This design was run with a modified .lib file in place of the original IHP SG13G2 PDK's. Gate delays, capacitances and power were changed (see the excerpt below), so these are not the results of the original IHP SG13G2. The PDK's .lef, .gds and wire RC files are unchanged.

[src/rtl/mul_unit.sv]
// mul_unit: iterative shift-add multiplier with MUL/MLA/UMULL/SMULL modes.
// A started operation takes WIDTH cycles in CALC, one multiplier bit per cycle,
// and then spends one cycle in DONE with a single-cycle done pulse. Result,
// ResultExtra and Flags are registered, and they hold their values until the
// next operation finishes.
module mul_unit #(
  parameter int unsigned WIDTH = 32
) (
  input  logic             clk,
  input  logic             reset,
  input  logic             start,
  input  logic [1:0]       MulOp,
  input  logic [WIDTH-1:0] A,
  input  logic [WIDTH-1:0] B,
  input  logic [WIDTH-1:0] Acc,
  output logic             busy,
  output logic             done,
  output logic [WIDTH-1:0] Result,
  output logic [WIDTH-1:0] ResultExtra,
  output logic [3:0]       Flags
);

  localparam int unsigned W2 = 2 * WIDTH;
  localparam int unsigned CW = $clog2(WIDTH);

  typedef enum logic [1:0] {
    S_IDLE = 2'b00,
    S_CALC = 2'b01,
    S_DONE = 2'b10
  } state_t;

  typedef enum logic [1:0] {
    OP_MUL   = 2'b00,
    OP_MLA   = 2'b01,
    OP_UMULL = 2'b10,
    OP_SMULL = 2'b11
  } mulop_t;

  state_t            state_q, state_d;
  mulop_t            op_q, op_d;
  logic [WIDTH-1:0]  acc_q, acc_d;
  logic [W2-1:0]     mcand_q, mcand_d;
  logic [WIDTH-1:0]  mplier_q, mplier_d;
  logic              neg_q, neg_d;
  logic [W2-1:0]     prod_q, prod_d;
  logic [CW-1:0]     cnt_q, cnt_d;
  logic              busy_q, busy_d;
  logic              done_q, done_d;
  logic [WIDTH-1:0]  result_q, result_d;
  logic [WIDTH-1:0]  extra_q, extra_d;
  logic [3:0]        flags_q, flags_d;

  logic [WIDTH-1:0]  a_mag, b_mag;
  logic [W2-1:0]     prod_step;
  logic [W2-1:0]     final_p;
  logic              long_op;
  logic              last_iter;

  // The operand magnitudes for SMULL are taken here. The most-negative value maps onto itself.
  // As an unsigned number that is 2^(W-1), which is the correct magnitude.
  always_comb begin
    a_mag = A;
    b_mag = B;
    if (mulop_t'(MulOp) == OP_SMULL) begin
      if (A[WIDTH-1]) a_mag = -A;
      if (B[WIDTH-1]) b_mag = -B;
    end
  end

  // This block performs one shift-add step and applies the per-op finishing to form the final value.
  // The finishing is applied to the product after the step, so the last iteration and the output write happen on the same edge.
  always_comb begin
    prod_step = prod_q + (mplier_q[0] ? mcand_q : '0);
    long_op   = (op_q == OP_UMULL) || (op_q == OP_SMULL);
    last_iter = (cnt_q == CW'(WIDTH - 1));
    unique case (op_q)
      OP_SMULL: final_p = neg_q ? -prod_step : prod_step;
      OP_MLA:   final_p = prod_step + {{WIDTH{1'b0}}, acc_q};
      default:  final_p = prod_step;
    endcase
  end

  // This block computes the next state for the controller and the datapath.
  always_comb begin
    state_d  = state_q;
    op_d     = op_q;
    acc_d    = acc_q;
    mcand_d  = mcand_q;
    mplier_d = mplier_q;
    neg_d    = neg_q;
    prod_d   = prod_q;
    cnt_d    = cnt_q;
    busy_d   = busy_q;
    done_d   = 1'b0;
    result_d = result_q;
    extra_d  = extra_q;
    flags_d  = flags_q;

    unique case (state_q)
      S_IDLE, S_DONE: begin
        if (start) begin
          state_d  = S_CALC;
          op_d     = mulop_t'(MulOp);
          acc_d    = Acc;
          mcand_d  = {{WIDTH{1'b0}}, a_mag};
          mplier_d = b_mag;
          neg_d    = (mulop_t'(MulOp) == OP_SMULL) && (A[WIDTH-1] ^ B[WIDTH-1]);
          prod_d   = '0;
          cnt_d    = '0;
          busy_d   = 1'b1;
        end else begin
          state_d  = S_IDLE;
          busy_d   = 1'b0;
        end
      end
      S_CALC: begin
        prod_d   = prod_step;
        mplier_d = mplier_q >> 1;
        mcand_d  = mcand_q << 1;
        cnt_d    = cnt_q + 1'b1;
        if (last_iter) begin
          state_d  = S_DONE;
          busy_d   = 1'b0;
          done_d   = 1'b1;
          result_d = final_p[WIDTH-1:0];
          extra_d  = final_p[W2-1:WIDTH];
          flags_d  = {long_op ? final_p[W2-1] : final_p[WIDTH-1],
                      long_op ? (final_p == '0) : (final_p[WIDTH-1:0] == '0),
                      2'b00};
        end
      end
      default: begin
        state_d = S_IDLE;
        busy_d  = 1'b0;
      end
    endcase
  end

  // This block registers all state and outputs. A reset clears everything and discards any operation in flight.
  always_ff @(posedge clk) begin
    if (!reset) begin
      state_q  <= S_IDLE;
      op_q     <= OP_MUL;
      acc_q    <= '0;
      mcand_q  <= '0;
      mplier_q <= '0;
      neg_q    <= 1'b0;
      prod_q   <= '0;
      cnt_q    <= '0;
      busy_q   <= 1'b0;
      done_q   <= 1'b0;
      result_q <= '0;
      extra_q  <= '0;
      flags_q  <= '0;
    end else begin
      state_q  <= state_d;
      op_q     <= op_d;
      acc_q    <= acc_d;
      mcand_q  <= mcand_d;
      mplier_q <= mplier_d;
      neg_q    <= neg_d;
      prod_q   <= prod_d;
      cnt_q    <= cnt_d;
      busy_q   <= busy_d;
      done_q   <= done_d;
      result_q <= result_d;
      extra_q  <= extra_d;
      flags_q  <= flags_d;
    end
  end

  assign busy        = busy_q;
  assign done        = done_q;
  assign Result      = result_q;
  assign ResultExtra = extra_q;
  assign Flags       = flags_q;

endmodule

[config.mk]
export PLATFORM = ihp-sg13g2
export DESIGN_NAME = mul_unit
export DESIGN_NICKNAME = d
export VERILOG_FILES = /design/src/rtl/mul_unit.sv
export SDC_FILE = /design/constraint.sdc
export NUM_CORES = 1
export LEC_CHECK = 0
export BUFFER_PORTS_ARGS = -buffer_cell sg13g2_buf_2
export CAP_MARGIN = 20
export CORE_MARGIN = 22
export CORE_UTILIZATION = 45
export DETAILED_ROUTE_END_ITERATION = 12
export GPL_TIMING_DRIVEN = 0
export LIB_FILES = /design/modified/sg13g2_stdcell_typ_1p20V_25C.lib
export PLACE_DENSITY = 0.64
export SLEW_MARGIN = 20
export SYNTH_ARGS = -nofsm -noshare
export SYNTH_HDL_FRONTEND = slang
export SYNTH_SLANG_ARGS = --single-unit
[constraint.sdc]
create_clock -name clk -period 8 [get_ports clk]
set_input_delay 0.4 -clock clk [delete_from_list [all_inputs] [get_ports clk]]
set_output_delay 0.4 -clock clk [all_outputs]
set_load 0.02 [all_outputs]
[ihp-sg13g2_excerpts/config.mk]
# Some lines of ihp-sg13g2/config.mk
# The design's config.mk overrides what is set with ?=.
export DONT_USE_CELLS += \
sg13g2_lgcp_1 \
sg13g2_sighold \
sg13g2_slgcp_1 \
sg13g2_dfrbp_2
export CORE_MARGIN ?= 17.5
export PLACE_DENSITY ?= 0.65
export MIN_ROUTING_LAYER    ?= Metal2
export MAX_ROUTING_LAYER    ?= Metal5
[ihp-sg13g2_excerpts/tech.lef]
# Some lines of ihp-sg13g2/lef/sg13g2_tech.lef
LAYER Metal1
  TYPE ROUTING ;
  DIRECTION HORIZONTAL ;
  PITCH 0.42 ;
  WIDTH 0.16 ;
END Metal1
LAYER Metal2
  TYPE ROUTING ;
  DIRECTION VERTICAL ;
  PITCH 0.48 ;
  WIDTH 0.20 ;
END Metal2
LAYER Metal3
  TYPE ROUTING ;
  DIRECTION HORIZONTAL ;
  PITCH 0.42 ;
  WIDTH 0.20 ;
END Metal3
LAYER Metal4
  TYPE ROUTING ;
  DIRECTION VERTICAL ;
  PITCH 0.48 ;
  WIDTH 0.20 ;
END Metal4
LAYER Metal5
  TYPE ROUTING ;
  DIRECTION HORIZONTAL ;
  PITCH 0.42 ;
  WIDTH 0.20 ;
END Metal5
# Some lines of ihp-sg13g2/lef/sg13g2_stdcell.lef
SITE CoreSite
  CLASS CORE ;
  SIZE 0.48 BY 3.78 ;
END CoreSite
[ihp-sg13g2_excerpts/setRC.tcl]
# Some lines of ihp-sg13g2/setRC.tcl
# kohm/um and pF/um, for estimates until the routed wires are extracted.
set_layer_rc -layer Metal2 -resistance 2.53519E-03 -capacitance 1.69121E-04
set_layer_rc -layer Metal3 -resistance 1.54329E-03 -capacitance 1.82832E-04
set_layer_rc -layer Metal4 -resistance 6.31424E-04 -capacitance 1.66454E-04
set_layer_rc -layer Metal5 -resistance 6.84051E-04 -capacitance 8.57431E-05
set_wire_rc -signal -resistance 2.07259E-03 -capacitance 1.73072E-04
set_wire_rc -clock -resistance 2.48603E-03 -capacitance 1.44812E-04
[ihp-sg13g2_excerpts/modified/cells.lib]
/* modified .lib: these are not the original PDK's values */
/* Excerpt of the modified library that the flow read. It holds, for a selection of cell families,
   the type with the most instances after synthesis of the first run. Some cells of the worst setup
   path after layout of the first run are included. Delay tables are given for some arcs of that
   path, cut to the rows and columns near its slews and loads. Of an arc's conditions, only those
   that set its delay on the path are kept. Further tables are examples, with their first few index
   points only. Everything else is left out. */
/* /design/modified/sg13g2_stdcell_typ_1p20V_25C.lib (modified) */
library (sg13g2_stdcell_typ_1p20V_25C) {
  delay_model : table_lookup;
  capacitive_load_unit (1,pf);
  leakage_power_unit : "1pW";
  time_unit : "1ns";
  voltage_unit : "1V";
  nom_voltage : 1.2;
  power_lut_template (POWER_7x7ds1) {
    variable_1 : input_transition_time;
    variable_2 : total_output_net_capacitance;
  }
  lu_table_template (TIMING_DELAY_7x7ds1) {
    variable_1 : input_net_transition;
    variable_2 : total_output_net_capacitance;
  }
  power_lut_template (passive_POWER_7x1ds1) {
    variable_1 : input_transition_time;
  }
  cell (sg13g2_a21oi_1) {
    area : 9.072;
    cell_leakage_power : 120.201;
    pin (Y) {
      direction : "output";
      function : "!((A1*A2)+B1)";
      max_capacitance : 0.3;
      timing () {
        related_pin : "B1";
        timing_sense : negative_unate;
        timing_type : combinational;
        when : "(A1 * !A2)";
        cell_rise (TIMING_DELAY_7x7ds1) {
          index_1 ("0.0966, 0.174");
          index_2 ("0.001, 0.0234");
          values ( \
            "0.0879133, 0.262136", \
            "0.108317, 0.303469" \
          );
        }
      }
    }
    pin (A1) {
      direction : "input";
      capacitance : 0.00277281;
    }
    pin (A2) {
      direction : "input";
      capacitance : 0.00280553;
    }
    pin (B1) {
      direction : "input";
      capacitance : 0.00264803;
    }
  }
  cell (sg13g2_and2_1) {
    area : 9.072;
    cell_leakage_power : 232.561;
    pin (X) {
      direction : "output";
      function : "(A*B)";
      max_capacitance : 0.3;
    }
    pin (A) {
      direction : "input";
      capacitance : 0.00249171;
    }
    pin (B) {
      direction : "input";
      capacitance : 0.0024854;
    }
  }
  cell (sg13g2_and4_1) {
    area : 14.5152;
    pin (X) {
      direction : "output";
      function : "(A*B*C*D)";
      max_capacitance : 0.3;
      timing () {
        related_pin : "D";
        timing_sense : positive_unate;
        timing_type : combinational;
        cell_rise (TIMING_DELAY_7x7ds1) {
          index_1 ("0.0966, 0.174");
          index_2 ("0.001, 0.0234");
          values ( \
            "0.113981, 0.170577", \
            "0.12794, 0.185247" \
          );
        }
      }
    }
    pin (A) {
      direction : "input";
      capacitance : 0.00232237;
    }
    pin (B) {
      direction : "input";
      capacitance : 0.00244587;
    }
    pin (C) {
      direction : "input";
      capacitance : 0.00244137;
    }
    pin (D) {
      direction : "input";
      capacitance : 0.00244917;
    }
  }
  cell (sg13g2_buf_1) {
    area : 7.2576;
    cell_leakage_power : 155.547;
    pin (X) {
      direction : "output";
      function : "A";
      max_capacitance : 0.3;
      internal_power () {
        related_pin : "A";
        rise_power (POWER_7x7ds1) {
          index_1 ("0.0186, 0.0966");
          index_2 ("0.001, 0.0234, 0.039");
          values ( \
            "0.00514298, 0.00551198, 0.0055025", \
            "0.00489874, 0.0052012, 0.00527032" \
          );
        }
      }
    }
    pin (A) {
      direction : "input";
      capacitance : 0.00201442;
    }
  }
  cell (sg13g2_buf_4) {
    area : 14.5152;
    pin (X) {
      direction : "output";
      function : "A";
      max_capacitance : 1.2;
      timing () {
        related_pin : "A";
        timing_sense : positive_unate;
        timing_type : combinational;
        cell_rise (TIMING_DELAY_7x7ds1) {
          index_1 ("0.0966, 0.174, 0.3294");
          index_2 ("0.001, 0.0936, 0.156");
          values ( \
            "0.103557, 0.174206, 0.214495", \
            "0.130703, 0.203627, 0.243761", \
            "0.171135, 0.248995, 0.288114" \
          );
        }
      }
    }
    pin (A) {
      direction : "input";
      capacitance : 0.00329491;
    }
  }
  cell (sg13g2_dfrbpq_1) {
    area : 48.9888;
    cell_leakage_power : 495.201;
    pin (Q) {
      direction : "output";
      function : "IQ";
      max_capacitance : 0.3;
      timing () {
        related_pin : "CLK";
        timing_sense : non_unate;
        timing_type : rising_edge;
        cell_rise (TIMING_DELAY_7x7ds1) {
          index_1 ("0.0186, 0.0966");
          index_2 ("0.001, 0.0234");
          values ( \
            "0.12505, 0.177245", \
            "0.155106, 0.207762" \
          );
        }
      }
    }
    pin (CLK) {
      direction : "input";
      capacitance : 0.00296356;
      internal_power () {
        rise_power (passive_POWER_7x1ds1) {
          index_1 ("0.0186, 0.0966, 0.174");
          values ( \
            "0.0086165, 0.00831519, 0.00833578" \
          );
        }
      }
    }
    pin (D) {
      direction : "input";
      capacitance : 0.00151899;
    }
    pin (RESET_B) {
      direction : "input";
      capacitance : 0.00544273;
    }
    ff (IQ,IQN) {
      clear : "RESET_B'";
      clocked_on : "CLK";
      next_state : "D";
    }
  }
  cell (sg13g2_inv_1) {
    area : 5.4432;
    cell_leakage_power : 79.384;
    pin (Y) {
      direction : "output";
      function : "!(A)";
      max_capacitance : 0.3;
      timing () {
        related_pin : "A";
        timing_sense : negative_unate;
        timing_type : combinational;
        cell_rise (TIMING_DELAY_7x7ds1) {
          index_1 ("0.0186, 0.0966, 0.174");
          index_2 ("0.001, 0.0234");
          values ( \
            "0.0220042, 0.0908397", \
            "0.0426217, 0.136296", \
            "0.0529215, 0.172302" \
          );
        }
      }
    }
    pin (A) {
      direction : "input";
      capacitance : 0.00249468;
    }
  }
  cell (sg13g2_mux2_1) {
    area : 18.144;
    cell_leakage_power : 221.705;
    pin (X) {
      direction : "output";
      function : "(!S*A0)+(S*A1)";
      max_capacitance : 0.3;
      timing () {
        related_pin : "S";
        timing_sense : negative_unate;
        timing_type : combinational;
        when : "(A0 * !A1)";
        cell_fall (TIMING_DELAY_7x7ds1) {
          index_1 ("0.0186, 0.0966, 0.174");
          index_2 ("0.001, 0.0234");
          values ( \
            "0.146923, 0.216965", \
            "0.182312, 0.252277", \
            "0.204862, 0.274702" \
          );
        }
      }
    }
    pin (A0) {
      direction : "input";
      capacitance : 0.00261372;
    }
    pin (A1) {
      direction : "input";
      capacitance : 0.00271153;
    }
    pin (S) {
      direction : "input";
      capacitance : 0.00474729;
    }
  }
  cell (sg13g2_nand2_1) {
    area : 7.2576;
    cell_leakage_power : 125.118;
    pin (Y) {
      direction : "output";
      function : "!(A*B)";
      max_capacitance : 0.3;
      internal_power () {
        related_pin : "B";
        rise_power (POWER_7x7ds1) {
          index_1 ("0.0186, 0.0966, 0.174");
          index_2 ("0.001, 0.0234, 0.039");
          values ( \
            "0.00132352, 0.00142363, 0.00140688", \
            "0.00122002, 0.00133127, 0.00133479", \
            "0.00129895, 0.00128942, 0.0013146" \
          );
        }
      }
    }
    pin (A) {
      direction : "input";
      capacitance : 0.00222217;
    }
    pin (B) {
      direction : "input";
      capacitance : 0.00229315;
    }
  }
  cell (sg13g2_nand4_1) {
    area : 10.8864;
    pin (Y) {
      direction : "output";
      function : "!(A*B*C*D)";
      max_capacitance : 0.3;
      timing () {
        related_pin : "C";
        timing_sense : negative_unate;
        timing_type : combinational;
        cell_fall (TIMING_DELAY_7x7ds1) {
          index_1 ("0.0966, 0.174, 0.3294");
          index_2 ("0.001, 0.0234");
          values ( \
            "0.122663, 0.335909", \
            "0.143633, 0.366409", \
            "0.174607, 0.421189" \
          );
        }
      }
    }
    pin (A) {
      direction : "input";
      capacitance : 0.00221069;
    }
    pin (B) {
      direction : "input";
      capacitance : 0.00231796;
    }
    pin (C) {
      direction : "input";
      capacitance : 0.00233238;
    }
    pin (D) {
      direction : "input";
      capacitance : 0.00230949;
    }
  }
  cell (sg13g2_nor2_1) {
    area : 7.2576;
    cell_leakage_power : 64.6803;
    pin (Y) {
      direction : "output";
      function : "!(A+B)";
      max_capacitance : 0.3;
    }
    pin (A) {
      direction : "input";
      capacitance : 0.00310149;
    }
    pin (B) {
      direction : "input";
      capacitance : 0.00297744;
    }
  }
  cell (sg13g2_nor3_1) {
    area : 9.072;
    pin (Y) {
      direction : "output";
      function : "!(A+B+C)";
      max_capacitance : 0.3;
      timing () {
        related_pin : "B";
        timing_sense : negative_unate;
        timing_type : combinational;
        cell_rise (TIMING_DELAY_7x7ds1) {
          index_1 ("0.0186, 0.0966");
          index_2 ("0.0234, 0.039, 0.0648");
          values ( \
            "0.243148, 0.366236, 0.56893", \
            "0.269005, 0.392423, 0.595764" \
          );
        }
      }
    }
    pin (A) {
      direction : "input";
      capacitance : 0.0030712;
    }
    pin (B) {
      direction : "input";
      capacitance : 0.00308271;
    }
    pin (C) {
      direction : "input";
      capacitance : 0.00295674;
    }
  }
  cell (sg13g2_o21ai_1) {
    area : 9.072;
    cell_leakage_power : 208.956;
    pin (Y) {
      direction : "output";
      function : "!((A1+A2)*B1)";
      max_capacitance : 0.3;
      timing () {
        related_pin : "A1";
        timing_sense : negative_unate;
        timing_type : combinational;
        cell_rise (TIMING_DELAY_7x7ds1) {
          index_1 ("0.0186, 0.0966, 0.174");
          index_2 ("0.001, 0.0234");
          values ( \
            "0.051468, 0.172193", \
            "0.0734182, 0.197145", \
            "0.0876907, 0.218499" \
          );
        }
      }
    }
    pin (A1) {
      direction : "input";
      capacitance : 0.00266352;
    }
    pin (A2) {
      direction : "input";
      capacitance : 0.00263907;
    }
    pin (B1) {
      direction : "input";
      capacitance : 0.00253561;
    }
  }
  cell (sg13g2_or2_1) {
    area : 9.072;
    cell_leakage_power : 94.2139;
    pin (X) {
      direction : "output";
      function : "(A+B)";
      max_capacitance : 0.3;
      timing () {
        related_pin : "A";
        timing_sense : positive_unate;
        timing_type : combinational;
        cell_rise (TIMING_DELAY_7x7ds1) {
          index_1 ("0.0186, 0.0966, 0.174");
          index_2 ("0.001, 0.0234");
          values ( \
            "0.0496027, 0.10766", \
            "0.0823068, 0.140825", \
            "0.103397, 0.16268" \
          );
        }
      }
    }
    pin (A) {
      direction : "input";
      capacitance : 0.0025675;
    }
    pin (B) {
      direction : "input";
      capacitance : 0.002389;
    }
  }
  cell (sg13g2_tiehi) {
    area : 7.2576;
    cell_leakage_power : 98.7124;
    pin (L_HI) {
      direction : "output";
      function : "1";
    }
  }
  cell (sg13g2_xnor2_1) {
    area : 14.5152;
    cell_leakage_power : 296.046;
    pin (Y) {
      direction : "output";
      function : "!(A^B)";
      max_capacitance : 0.3;
      timing () {
        related_pin : "A";
        timing_sense : non_unate;
        timing_type : combinational;
        cell_rise (TIMING_DELAY_7x7ds1) {
          index_1 ("0.0186, 0.0966");
          index_2 ("0.001, 0.0234");
          values ( \
            "0.0369893, 0.126762", \
            "0.0557177, 0.148636" \
          );
        }
      }
    }
    pin (A) {
      direction : "input";
      capacitance : 0.00421634;
    }
    pin (B) {
      direction : "input";
      capacitance : 0.00381623;
    }
  }
}
(results with the modified .lib)
## Yosys cells after proc, flatten, opt, wreduce, memory -nomap -nowiden

Cells that the tools add are included.

| word-level totals | value |
|---|---|
| output and inout port bits | 70 |
| register bits | 270 |
| logic and storage cells | 64 |
| input port bits | 101 |

| cells by class | value |
|---|---|
| eq/ne operators | 9 |
| mux-type cells | 24 |
| add/subtract/negate cells | 6 |
| reductions and logical operators | 11 |
| bitwise operators | 1 |

Operators with widths:

| kind | number |
|---|---|
| $pmux 64 s2 | 3 |
| $mux 64 | 4 |
| $mux 32 | 5 |
| $add 64x32->64 | 1 |
| $add 64x64->64 | 1 |
| $logic_not 64->1 | 1 |
| $neg 32->32 | 2 |
| $neg 64->64 | 1 |
| $pmux 32 s2 | 1 |
| $logic_not 32->1 | 1 |
| $pmux 5 s2 | 1 |
| $eq 2x2->1 const B | 4 |
| $reduce_and 2->1 | 4 |
| $mux 1 | 6 |
| $add 5x1->5 const B | 1 |
| $eq 5x5->1 const B | 1 |
| $mux 5 | 1 |
| $eq 2x1->1 const B | 2 |
| $ne 2x2->1 const B | 2 |
| $pmux 2 s2 | 1 |
| $logic_not 2->1 | 1 |
| $mux 2 | 1 |
| $pmux 1 s2 | 1 |
| $reduce_bool 2->1 | 1 |
| other kinds (4) | 4 |

## Longest topological paths before layout

Gate-level depths: netlist of the first run.

| depth | value |
|---|---|
| word-level depth | 7 |
| depth in mapped cells | 33 |

## Worst setup path after synthesis of the first run

No wires, ideal clock.

| timing | value |
|---|---|
| kind | register to register |
| start point | register mcand_q[0] |
| end point | register flags_q[2] (netlist: Flags[2]) |
| cell stages (with the launch flop) | 31 |
| path buffers | 10 |
| slack | 4.369 ns |
| arrival time | 3.536 ns |
| clock period less this slack | 3.631 ns |
| library setup time | 0.095 ns |
| cell sequence | dfrbpq_1 buf_8 a22oi_1 buf_4 o21ai_1 buf_2 a21o_1 buf_4 nand4_1 buf_1 a221oi_1 buf_4 nand2_2 buf_4 a21o_1 a21o_1 buf_2 xnor2_1 nor4_2 nand3_1 buf_4 nor4_2 nand4_1 buf_4 a21o_1 a21o_1 a221oi_1 and4_1 nand4_1 a221oi_1 a21o_1 |

| between the ends | value |
|---|---|
| longest elaborated chain between the ends | 7 |

Ends and longest elaborated chain:

| item | line | RTL |
|---|---|---|
| from (decl) | 42 | `logic [W2-1:0] mcand_q, mcand_d;` |
| from (signal assigned) | 159 | `mcand_q <= mcand_d;` |
| $mux 64 (*) | 73 | `prod_step = prod_q + (mplier_q[0] ? mcand_q : '0);` |
| $add 64x64->64 (*) | 73 |  |
| $neg 64->64 | 77 | `OP_SMULL: final_p = neg_q ? -prod_step : prod_step;` |
| $mux 64 | 77 |  |
| $pmux 64 s2 (*) | 76 | `unique case (op_q)` |
| $logic_not 64->1 / $logic_not 32->1 (equally long branches) | 128 | `long_op ? (final_p == '0) : (final_p[WIDTH-1:0] == '0),` |
| $mux 1 (*) | 128 |  |
| to (signal assigned) | 168 | `flags_q <= flags_d;` |
| to (decl) | 51 | `logic [3:0] flags_q, flags_d;` |

Every way passes the cells marked *; elsewhere a longest branch is shown, timed or not.
A chain may end at the register's enable or synchronous reset.

## Final worst setup path of the first run

| timing | value |
|---|---|
| start point | register mplier_q[0] |
| end point | register flags_q[2] (netlist: Flags[2]) |

| between the ends | value |
|---|---|
| longest elaborated chain between the ends | 7 |

Ends and longest elaborated chain:

| item | line | RTL |
|---|---|---|
| from (decl) | 43 | `logic [WIDTH-1:0] mplier_q, mplier_d;` |
| from (signal assigned) | 160 | `mplier_q <= mplier_d;` |
| $mux 64 (*) | 73 |  |
| $add 64x64->64 (*) | 73 |  |
| $neg 64->64 | 77 |  |
| $mux 64 | 77 |  |
| $pmux 64 s2 (*) | 76 |  |
| $logic_not 64->1 / $logic_not 32->1 (equally long branches) | 128 |  |
| $mux 1 (*) | 128 |  |

Marked as above.

## Use of the excerpt's cells after synthesis of the first run

Cells by type:

| library cell | number | total area (um2) |
|---|---|---|
| nand2_1 | 454 | 3,295.0 |
| buf_1 | 428 | 3,106.3 |
| nor2_1 | 353 | 2,561.9 |
| a21oi_1 | 316 | 2,866.8 |
| o21ai_1 | 299 | 2,712.5 |
| dfrbpq_1 | 269 | 13,178.0 |
| xnor2_1 | 137 | 1,988.6 |
| nor3_1 | 135 | 1,224.7 |
| and2_1 | 120 | 1,088.6 |
| inv_1 | 114 | 620.5 |
| nand4_1 | 75 | 816.5 |
| or2_1 | 60 | 544.3 |
| buf_4 | 43 | 624.2 |
| mux2_1 | 41 | 743.9 |
| and4_1 | 26 | 377.4 |
| tiehi | 1 | 7.3 |
| other types (22) | 1,039 | 12,002.8 |
| total | 3,910 | 47,759.2 |

## Worst setup path after layout of the first run, arc by arc

Loads are pin plus wire capacitance. Wire resistance can move a delay away from a plain table lookup.

| launch | value |
|---|---|
| kind | register to register |
| clock arrival at the launching flip-flop | 0.2445 ns |

Arc by arc:

| library cell | pins | transitions | input wire delay (ns) | slew at the input (ns) | fanout | load (pF) | cell delay (ns) | output arrival (ns) |
|---|---|---|---|---|---|---|---|---|
| dfrbpq_1 | CLK to Q | rise to rise | 0.0000 | 0.0222 | 1 | 0.0082 | 0.1433 | 0.3878 |
| buf_8 | A to X | rise to rise | 0.0000 | 0.0347 | 7 | 0.0728 | 0.0831 | 0.4710 |
| buf_16 | A to X | rise to rise | 0.0027 | 0.0448 | 3 | 0.0335 | 0.0689 | 0.5426 |
| buf_1 | A to X | rise to rise | 0.0002 | 0.0214 | 8 | 0.0696 | 0.2250 | 0.7678 |
| buf_8 | A to X | rise to rise | 0.0008 | 0.2637 | 3 | 0.0261 | 0.1374 | 0.9059 |
| buf_1 | A to X | rise to rise | 0.0001 | 0.0342 | 8 | 0.0505 | 0.1816 | 1.0877 |
| buf_2 | A to X | rise to rise | 0.0003 | 0.1933 | 3 | 0.0264 | 0.1494 | 1.2374 |
| buf_1 | A to X | rise to rise | 0.0001 | 0.0621 | 8 | 0.0666 | 0.2337 | 1.4712 |
| buf_8 | A to X | rise to rise | 0.0011 | 0.2526 | 3 | 0.0452 | 0.1422 | 1.6145 |
| buf_1 | A to X | rise to rise | 0.0004 | 0.0407 | 8 | 0.0610 | 0.2106 | 1.8256 |
| buf_4 | A to X | rise to rise | 0.0006 | 0.2322 | 3 | 0.0376 | 0.1750 | 2.0012 |
| buf_1 | A to X | rise to rise | 0.0002 | 0.0551 | 8 | 0.0820 | 0.2690 | 2.2703 |
| [... 14 more ...] | n/a | n/a | n/a | n/a | n/a | n/a | n/a | n/a |
| nand4_1 | C to Y | rise to fall | 0.0002 | 0.1243 | 1 | 0.0140 | 0.2556 | 4.9800 |
| buf_1 | A to X | fall to fall | 0.0004 | 0.2194 | 3 | 0.0099 | 0.1260 | 5.1065 |
| nor3_1 | B to Y | fall to rise | 0.0001 | 0.0412 | 6 | 0.0283 | 0.2888 | 5.3954 |
| nand4_1 | D to Y | rise to fall | 0.0004 | 0.3405 | 1 | 0.0039 | 0.2108 | 5.6066 |
| a21oi_1 | B1 to Y | fall to rise | 0.0000 | 0.1175 | 1 | 0.0085 | 0.1536 | 5.7602 |
| buf_2 | A to X | rise to rise | 0.0001 | 0.1302 | 7 | 0.0304 | 0.1380 | 5.8983 |
| mux2_1 | S to X | rise to fall | 0.0001 | 0.0675 | 2 | 0.0071 | 0.1880 | 6.0865 |
| a22oi_1 | A1 to Y | fall to rise | 0.0000 | 0.0487 | 1 | 0.0041 | 0.1023 | 6.1888 |
| and4_1 | D to X | rise to rise | 0.0000 | 0.0967 | 1 | 0.0074 | 0.1303 | 6.3192 |
| nand4_1 | D to Y | rise to fall | 0.0001 | 0.0378 | 1 | 0.0165 | 0.2490 | 6.5683 |
| a221oi_1 | B1 to Y | fall to rise | 0.0004 | 0.2562 | 1 | 0.0061 | 0.2549 | 6.8236 |
| a21o_1 | A2 to X | rise to rise | 0.0001 | 0.1865 | 1 | 0.0022 | 0.1831 | 7.0067 |

| end of the path | value |
|---|---|
| arrival time | 7.0067 ns |
| required time | 8.1521 ns |
| slack | 1.1454 ns |

(results with the modified .lib)
==> reports/results.txt, run 1 <==
Number of H-tree levels: 3
Die Wd: 370 µm
Nets: 4726
N_taps: 0
Worst slew margin: 76.4%
Die ar.: 0.137 mm²
HP Class: reg -> reg
Slowest-stage cell, CP: nor3_1
Total power: 3.15 mW
Mapped Area: 0.0478 mm²
Vias in the first global route: 28.0k
CP startpoint kind: register
Max-fanout violation count: 0
HPWL after DPL: 117000 µm
Grt ovf: 0
Status: finished, final reports clean
Via count: 30.0k
Worst Path Arrival: 7010 ps
Initial Util: 45.2%
Hold Violations, Final: 0
CP Capture Type: register
Avg Cell Area, Syn: 12.2 µm²
Setup violations, final: 0
Hold slack: 258 ps
Sum Neg Setup Slack: 0 ps
#FFs+latches synth: 269
Worst-margin pin slew: 593 ps
Worst Path Required: 8150 ps
Post-CTS setup repair buffer count: 0
Drt via density: 6.47
RSZ-0062 raised after global routing: false
Initial antenna violation count: 1
FP Rows: 86
Pwr dens: 57.0 mW/mm²
Sequential share of the synthesized area: 27.6%
Most frequent cells in the layout: buf_1 (668), nand2_1 (454), nor2_1 (353)
Antenna fix cells: 0
Clk_skew: 9.10 ps
Most frequent CP cell: buf_1
First-pass DRT Iterations: 5
Finished Layout Cells: 4631
First-pass GRT wire length: 208000 µm
Library cells used by synthesis: 38
Worst path max stage delay: 290 ps
Critical path fanouts, max: 8
Chip height: 370 µm
Leak: 5410 nW
Setup CP Type: reg -> reg
DR DRC count: 0
Post-route minimum period: 6850 ps
Total GRT Usage: 13.2%
Most used flip-flop cell after synthesis: dfrbpq_1
Io pins: 171
Drt total wl: 141000 µm
Final-report max-slew violation count: 0
Peak VDD IR: 1990 µV
Max Freq: 146 MHz
Root Driver: buf_16
# Max-Cap Violations: 0
Num CTS Buffers: 43
CTS sink count: 269
Largest net degree at the start of global routing: 9
Worst skew pair latency: 250 ps
Share of layout cells above drive strength 1: 8.16%
Most common cell after layout, fill and taps aside: buf_1
Per-cell routed wire length: 30.5 µm
Worst-path clk slew: 20 ps
Post-CTS sizing: 0
Yosys Warn Count: 1
PortBufs: 161
CTS tree: done
Routed Antenna Nets: 0
Placed cell count: 4580
Area Growth Syn to Fin: 15.5%
Core box area: 0.106 mm²
Placer Congestion: 0.521
Final period util: 85.7%
Hold buffers post-CTS: 0
Drt first-iter violations: 2424
Synthesized instance count: 3910
Clock buffer depth: 3
through the flow:
stage                     util (%)  cell area, µm²  setup slack, ps
after floorplan                  -           49700             4370
after global placement        48.4           51200             3360
after detailed placement      50.0           52900             1390
after CTS                     52.1           55200             1350
after global routing          52.1           55200              783
final                         52.1           55200             1150
cells in the mapped netlist, types with 27 or more instances:
master,count,area (µm²)
or3_1,31,394
or2_1,60,544
nand2_1,454,3290
a21oi_1,316,2870
and3_1,37,470
nand3b_1,27,343
and2_1,120,1090
nand4_1,75,816
a221oi_1,62,900
inv_1,114,621
mux2_1,41,744
buf_4,43,624
nor2_1,353,2560
nor4_1,63,686
nand3_1,159,1440
buf_1,428,3110
xor2_1,99,1440
dfrbpq_1,269,13200
buf_2,72,653
a21o_1,63,800
nand2b_1,68,617
o21ai_1,299,2710
xnor2_1,137,1990
nor3_1,135,1220
a22oi_1,225,2440
nor2b_1,62,562
registers in the layout, summed over array words and instances (netlist names), 2 cells and up:
name	count
cnt_q	5
Flags	2
Result	32
acc_q	32
op_q	2
prod_q	64
mplier_q	32
mcand_q	64
ResultExtra	32
state_q	2
report_power, final:
part           switching [mW]  internal (mW)
registers             0.00843           1.46
clock network           0.459          0.807
logic                   0.280          0.130
cells by family (layout without fill, tap and decap cells):
group	after synthesis	after routing	share of synthesized area, %
other	2	271	0.0304
AOI/OAI and AO/OA	971	971	20.5
buffers and inverters	678	1130	11.6
xor gates and xnor gates	236	236	7.17
muxes	41	41	1.56
and+or+nand+nor	1713	1713	31.5
DFF	269	269	27.6
worst paths after layout:
path / from / end / slack [ps] / cells after the start
setup reg to reg: mplier_q[0] / Flags[2] / 1150 / 37
hold / removal: ResultExtra[20] / ResultExtra[20] / 260 / 2
hold reg to reg: ResultExtra[20] / ResultExtra[20] / 260 / 2
setup / recovery: mplier_q[0] / Flags[2] / 1150 / 37
cell type report:
type	count	area (µm²)
Sequential cell	269	13200
Fill cell	6544	50600
Clock buffer	50	2240
Inverter	115	628
Multi-Input combinational cell	2961	29000
Timing Repair Buffer	401	3200
Tie cell	271	1970
Buffer	563	4900
Clock inverter	1	7.26
critical path, delay by kind of cell, from the launching register on:
kind            cells  cell delay [ps]
compound gates      5              850
flops               1              140
xor+xnor            1              130
buf+inv            25             4280
simple gates        5             1140
mux                 1              190
layer usage:
| layer | vias up | global-route usage [%] | routed length [µm] | part of all wire, % |
|---|---|---|---|---|
| Metal5 | - | 0 | 264 | 0.19 |
| Metal4 | 21 | 1.19 | 12500 | 8.9 |
| Metal3 | 1411 | 19.3 | 57500 | 41 |
| Metal2 | 13800 | 34.0 | 70700 | 50 |
| Metal1 | 14800 | - | - | - |
Power figures use the tool's default switching activity.
==> run 2: changes to the inputs <==
Settings changed: ABC_AREA from default to 1, PLACE_DENSITY 0.64 to 0.65.
(results with the modified .lib)
==> reports/results.txt, run 2 <==
CTS sink count: 269 (unchanged)
Drt via density: 5.79 (-11%)
Die Wd: 326 µm (-12%)
Wl on Metal2: 48700 µm (-31%)
Slowest-stage cell, CP: o21ai_1
Post-route minimum period: 5030 ps (-1820 ps)
FP Rows: 74 (-14%)
Via count: 20.2k (-33%)
Hold buffers post-CTS: 0 (unchanged)
HPWL after DPL: 76300 µm (-35%)
Core box area: 0.0787 mm² (-26%)
Vias in the first global route: 19.5k (-30%)
Antenna fix cells: 0 (unchanged)
Worst-path clk slew: 20 ps (about the same)
Final-report max-slew violation count: 0 (unchanged)
Post-CTS sizing: 0 (unchanged)
Library cells used by synthesis: 35 (-7.9%)
Switching portion of total power: 23.5% (-0.27 points)
Num CTS Buffers: 43 (unchanged)
Reg2Reg Launch Point: mplier_q[0]
Register area: 0.0132 mm² (unchanged)
Setup violations, final: 0 (unchanged)
Initial antenna violation count: 0 (-1)
Most Crowded Layer GR: Metal2
N_taps: 0 (unchanged)
First-pass GRT wire length: 137000 µm (-34%)
PortBufs: 166 (+3.1%)
Top area cells in the synthesized netlist: dfrbpq_1 (37%), nor2_1 (8.8%), o21ai_1 (8.1%)
Routed Antenna Nets: 0 (unchanged)
HP Class: reg -> reg
Routed wl Metal4: 5250 µm (-58%)
Most frequent CP cell: nor3_2
Clock buffer depth: 3 (unchanged)
Most frequent cells in the layout: nor2_1 (434), inv_1 (398), buf_1 (367)
Clk_skew: 4.89 ps (-4.21 ps)
Placed cell count: 3442 (-25%)
Peak VDD IR: 2110 µV (+6.3%)
Placer Congestion: 0.515 (-1.2%)
Sequential Power Share: 47.5% (+0.9 points)
Grt Metal2 use: 28.4% (-5.6 points)
Metal4 GRT Util: 0.702% (-0.49 points)
Final period util: 62.9% (-23 points)
Worst Path Required: 8150 ps (about the same)
Nets: 3588 (-24%)
Leak: 3910 nW (-28%)
Max Freq: 199 MHz (+36%)
Sequential share of the synthesized area: 36.9% (+9.3 points)
Initial Util: 45.4% (+0.27 points)
Synthesized instance count: 2889 (-26%)
Pint: 2.43 mW (+1.6%)
Critical path fanouts, max: 8 (unchanged)
Avg Cell Area, Syn: 12.4 µm² (+1.2%)
Max-fanout violation count: 0 (unchanged)
Top-count cell post-synth: nor2_1
Net switching power: 0.747 mW (about the same)
Number of H-tree levels: 3 (unchanged)
Metal3 wire length: 36900 µm (-36%)
# fillers: 4742 (-28%)
Most used flip-flop cell after synthesis: dfrbpq_1
Area occupied by multi-input gates: 0.0181 mm² (-38%)
RSZ-0062 raised after global routing: false
Grt Metal3 use: 16.4% (-2.9 points)
DR DRC count: 0 (unchanged)
Mapped Area: 0.0357 mm² (-25%)
Die ar.: 0.106 mm² (-22%)
Worst r2r dst: Flags[2]
Post-synth top area share: 36.9% (+9.3 points)
Gate power share: 13.4% (+0.4 points)
Root Driver: buf_16
Top cells by count, synth: nor2_1 (434), inv_1 (398), o21ai_1 (319)
Post-CTS setup repair buffer count: 0 (unchanged)
Share of layout cells above drive strength 1: 8.25% (+0.085 points)
CP Capture Type: register
Worst Path Arrival: 5180 ps (-1830 ps)
End of the critical path: Flags[2]
Drt first-iter violations: 1191 (-51%)
Area Growth Syn to Fin: 18.3%
Worst slew margin: 85.1% (+8.7 points)
CP startpoint kind: register
Per-cell routed wire length: 26.0 µm (-14%)
Status: finished, final reports clean
Io pins: 171 (unchanged)
Setup CP Type: reg -> reg
Finished Layout Cells: 3492 (-25%)
R2R depth: 50 (+35%)
Sum Neg Setup Slack: 0 ps (unchanged)
Final WS setup: 2970 ps (+1820 ps)
Worst-margin pin slew: 375 ps (-218 ps)
Post-place setup slack: 3000 ps (+1610 ps)
#FFs+latches synth: 269 (unchanged)
Largest regs: mcand_q x64, prod_q x64
Reg2reg setup slack: 2970 ps (+1820 ps)
Worst path max stage delay: 210 ps (-80 ps)
Pwr dens: 75.3 mW/mm² (+32%)
Yosys Warn Count: 1 (unchanged)
Dominant cell type by area after synthesis: dfrbpq_1
CTS tree: done
# Max-Cap Violations: 0 (unchanged)
Grt ovf: 0 (unchanged)
Hold Violations, Final: 0 (unchanged)
Most common cell after layout, fill and taps aside: nor2_1
First-pass DRT Iterations: 7 (+2)
Total GRT Usage: 11.0% (-2.2 points)
Chip height: 326 µm (-12%)
Clock network power share: 39.1% (-1.3 points)
Worst skew pair latency: 240 ps (about the same)
Drt total wl: 90900 µm (-36%)
Worst Setup SP: mplier_q[0]
Largest net degree at the start of global routing: 9 (unchanged)
Total power: 3.18 mW (+1.2%)
[run 2: kinds of logic (layout without fill, tap and decap cells)]
logic type | count (synthesis) | count (layout) | synth area share (%)
simple gates | 968 | 968 | 22.1
compound gates | 775 | 775 | 20.7
buf+inv | 682 | 1016 | 12.4
flops | 269 | 269 | 36.9
xor+xnor | 193 | 193 | 7.84
other cells | 2 | 271 | 0.0406
[run 2: worst max-delay path, delay by kind of cell (launching register included)]
family / cells / cell delay, ps
xor gates and xnor gates: 2 / 150
buffers and inverters: 10 / 1090
AOI/OAI and AO/OA: 3 / 360
DFF: 1 / 170
and+or+nand+nor: 35 / 3170
[run 2: power by group through the flow]
| stage | combinational, mW | sequential [mW] | clock [mW] |
|---|---|---|---|
| after floorplan | 0.237 | 1.53 | 0 |
| after global placement | 0.388 | 1.52 | 0 |
| after detailed placement | 0.422 | 1.52 | 0 |
| after CTS | 0.424 | 1.51 | 1.25 |
| after global routing | 0.477 | 1.52 | 1.30 |
| final | 0.427 | 1.51 | 1.24 |
[run 2: worst min path at each step]
stage	start	end	depth (start not counted)
2_1_floorplan	acc_q[0]	acc_q[0]	2
4_1_cts	Result[29]	Result[29]	2
5_1_grt	ResultExtra[1]	ResultExtra[1]	2
3_5_place_dp	Result[17]	Result[17]	2
3_3_place_gp	acc_q[13]	acc_q[13]	2
6_report	ResultExtra[23]	ResultExtra[23]	2
[run 2: layer usage]
metal	vias up	part of all wire, %
Metal1	10400	-
Metal2	9091	54
Metal3	689	41
Metal4	14	5.8
Metal5	-	0.11
[run 2: layout make-up]
type | instances | area share, %
inverter | 399 | 5.14
clock inverter | 1 | 0.0257
multi-input combinational | 1936 | 42.8
clock buffer | 49 | 5.26
tie | 271 | 4.65
sequential | 269 | 31.2
buffer | 283 | 5.33
timing repair buffer | 284 | 5.59
[run 2: through the flow]
stage	utilization (%)	instance area, µm²	hold slack [ps]
final	53.7	42300	261
after global routing	53.7	42300	277
after CTS	53.7	42300	266
after detailed placement	50.9	40000	259
after global placement	49.8	39200	261
after floorplan	-	37700	240
==> run 3: changes to the inputs <==
Clock period 8 ns to 4.7 ns, I/O delays scaled along.
(results with the modified .lib)
==> reports/results.txt, run 3 (same netlist as run 2, synthesis figures left out) <==
Core box area: 0.0787 mm² (unchanged)
Reg2reg setup slack: -280 ps (-3250 ps)
Most Crowded Layer GR: Metal2
Buf+Inv Stages, Crit Path: 15 (+5)
Crit-path leading delay family: simple AND/OR/NAND/NOR gates
Worst path max stage delay: 220 ps (about the same)
Most frequent CP cell: nor3_2
Hold Path Origin: Acc[19]
Die ar.: 0.106 mm² (unchanged)
Drt via density: 5.77 (-0.31%)
End of the critical path: Flags[2]
Final-report max-slew violation count: 0 (unchanged)
Post-route minimum period: 4980 ps (-51.8 ps)
Die Wd: 326 µm (unchanged)
Setup CP Type: reg -> reg
Io pins: 171 (unchanged)
CTS tree: done
HPWL after DPL: 76300 µm (unchanged)
Largest regs: mcand_q x64, prod_q x64
Crit path depth: 54 (+8.0%)
CP Capture Type: register
Failing checks: setup timing
Most frequent cells in the layout: buf_1 (475), nor2_1 (431), inv_1 (393)
Total GRT Usage: 11.3% (+0.26 points)
First-pass GRT wire length: 140000 µm (+2.3%)
# Max-Cap Violations: 0 (unchanged)
Final period util: 106% (+43 points)
Worst Path Arrival: 5130 ps (-50 ps)
Grt ovf: 0 (unchanged)
Number of H-tree levels: 3 (unchanged)
Placed cell count: 3442 (unchanged)
N_taps: 0 (unchanged)
Drt total wl: 93300 µm (+2.6%)
Worst skew pair latency: 240 ps (about the same)
Final WS setup: -281 ps (-3250 ps)
CP startpoint kind: register
PortBufs: 166 (unchanged)
HP Class: in -> reg
Via count: 20.8k (+3.0%)
Grt Metal2 use: 29.1% (+0.74 points)
Num CTS Buffers: 43 (unchanged)
RSZ-0062 raised after global routing: true
CTS sink count: 269 (unchanged)
Finished Layout Cells: 3609 (+3.4%)
Nets: 3705 (+3.3%)
Area Growth Syn to Fin: 21.2%
Drt first-iter violations: 1394 (+17%)
Leak: 3810 nW (-2.4%)
Largest net degree at the start of global routing: 9 (unchanged)
Setup violations, final: 3 (+3)
FP Rows: 74 (unchanged)
Clk_skew: 7.20 ps (+2.31 ps)
Antenna fix cells: 0 (unchanged)
Initial antenna violation count: 0 (unchanged)
Status: finished with violations
Share of layout cells above drive strength 1: 8.92% (+0.67 points)
Max-fanout violation count: 0 (unchanged)
Placer Congestion: 0.515 (unchanged)
Pwr dens: 128 mW/mm² (+70%)
Grt Metal3 use: 16.6% (+0.22 points)
Hold Violations, Final: 0 (unchanged)
Routed Antenna Nets: 0 (unchanged)
Per-cell routed wire length: 25.8 µm (-0.77%)
Worst-margin pin slew: 393 ps (+18.7 ps)
Worst Path Required: 4850 ps (-3300 ps)
Most common cell after layout, fill and taps aside: buf_1
Vias in the first global route: 20.0k (+2.2%)
Worst-path clk slew: 20 ps (about the same)
DR DRC count: 0 (unchanged)
Critical path fanouts, max: 6 (-2)
# fillers: 4689 (-1.1%)
R2R depth: 54 (+8.0%)
Worst slew margin: 84.3% (-0.75 points)
Max Freq: 201 MHz (+1.0%)
Reg2Reg Launch Point: mplier_q[0]
Post-place setup slack: -298 ps (-3300 ps)
Clock buffer depth: 3 (unchanged)
First-pass DRT Iterations: 5 (-2)
Hold buffers post-CTS: 0 (unchanged)
Chip height: 326 µm (unchanged)
Root Driver: buf_16
Slowest-stage cell, CP: o21ai_1
Initial Util: 45.4% (unchanged)
Metal4 GRT Util: 0.875% (+0.17 points)
Worst Setup SP: mplier_q[0]
Worst r2r dst: Flags[2]
Peak VDD IR: 3620 µV (+71%)
## run 3: cell count changes in the layout (fill, tap and decap cells not counted), sizes merged
cell  previous run  this run
buf            616       733
## run 3: worst min-delay path by stage
stage	to	slack, ps	depth (start not counted)
2_1_floorplan	acc_q[0]	240	2
3_3_place_gp	acc_q[13]	260	2
3_5_place_dp	Result[17]	260	2
4_1_cts	acc_q[29]	130	3
5_1_grt	acc_q[29]	130	3
6_report	acc_q[19]	170	3
## run 3: cell type report
type	count	area [µm²]	area share (%)
Buffer	278	2200	5.09
Clock buffer	49	2220	5.13
Clock inverter	1	10.9	0.0251
Inverter	399	2190	5.06
Multi-Input combinational cell	1936	18200	42.0
Sequential cell	269	13200	30.4
Tie cell	271	1970	4.54
Timing Repair Buffer	406	3330	7.70
## run 3: layer usage
layer / wire length [µm] / vias to the layer above
Metal1: - / 10700
Metal5: 32 / -
Metal3: 37500 / 775
Metal4: 5940 / 11
Metal2: 49800 / 9381
## run 3: power breakdown
part,internal (mW),switching (mW),total (mW)
Clock,1.37,0.752,2.12
Combinational,0.300,0.542,0.843
Sequential,2.54,0.0350,2.57
## run 3: tightest hold or removal path, delay by kind of cell
family | cells | cell delay [ps]
compound gates | 2 | 100
buf+inv | 1 | 50
## run 3: metrics by stage
stage	util, %	setup TNS (ps)	hold slack, ps	cell area [µm²]	total power [mW]
2_1_floorplan	-	0	240	37700	3.01
3_3_place_gp	49.8	-37.3	261	39200	3.25
3_5_place_dp	50.9	-446	259	40000	3.31
4_1_cts	54.8	-160	129	43100	5.51
5_1_grt	55.1	-2940	133	43300	5.74
6_report	55.1	-611	170	43300	5.54
## run 3: what timing repair did
action | CTS | global route
pin swaps | 24 | 36
setup buffers | 100 | 49
endpoints found under the setup margin | 3 | 12
cloned | 0 | 0
resized for setup | 13 | 38
endpoints found under the hold margin | 0 | 0
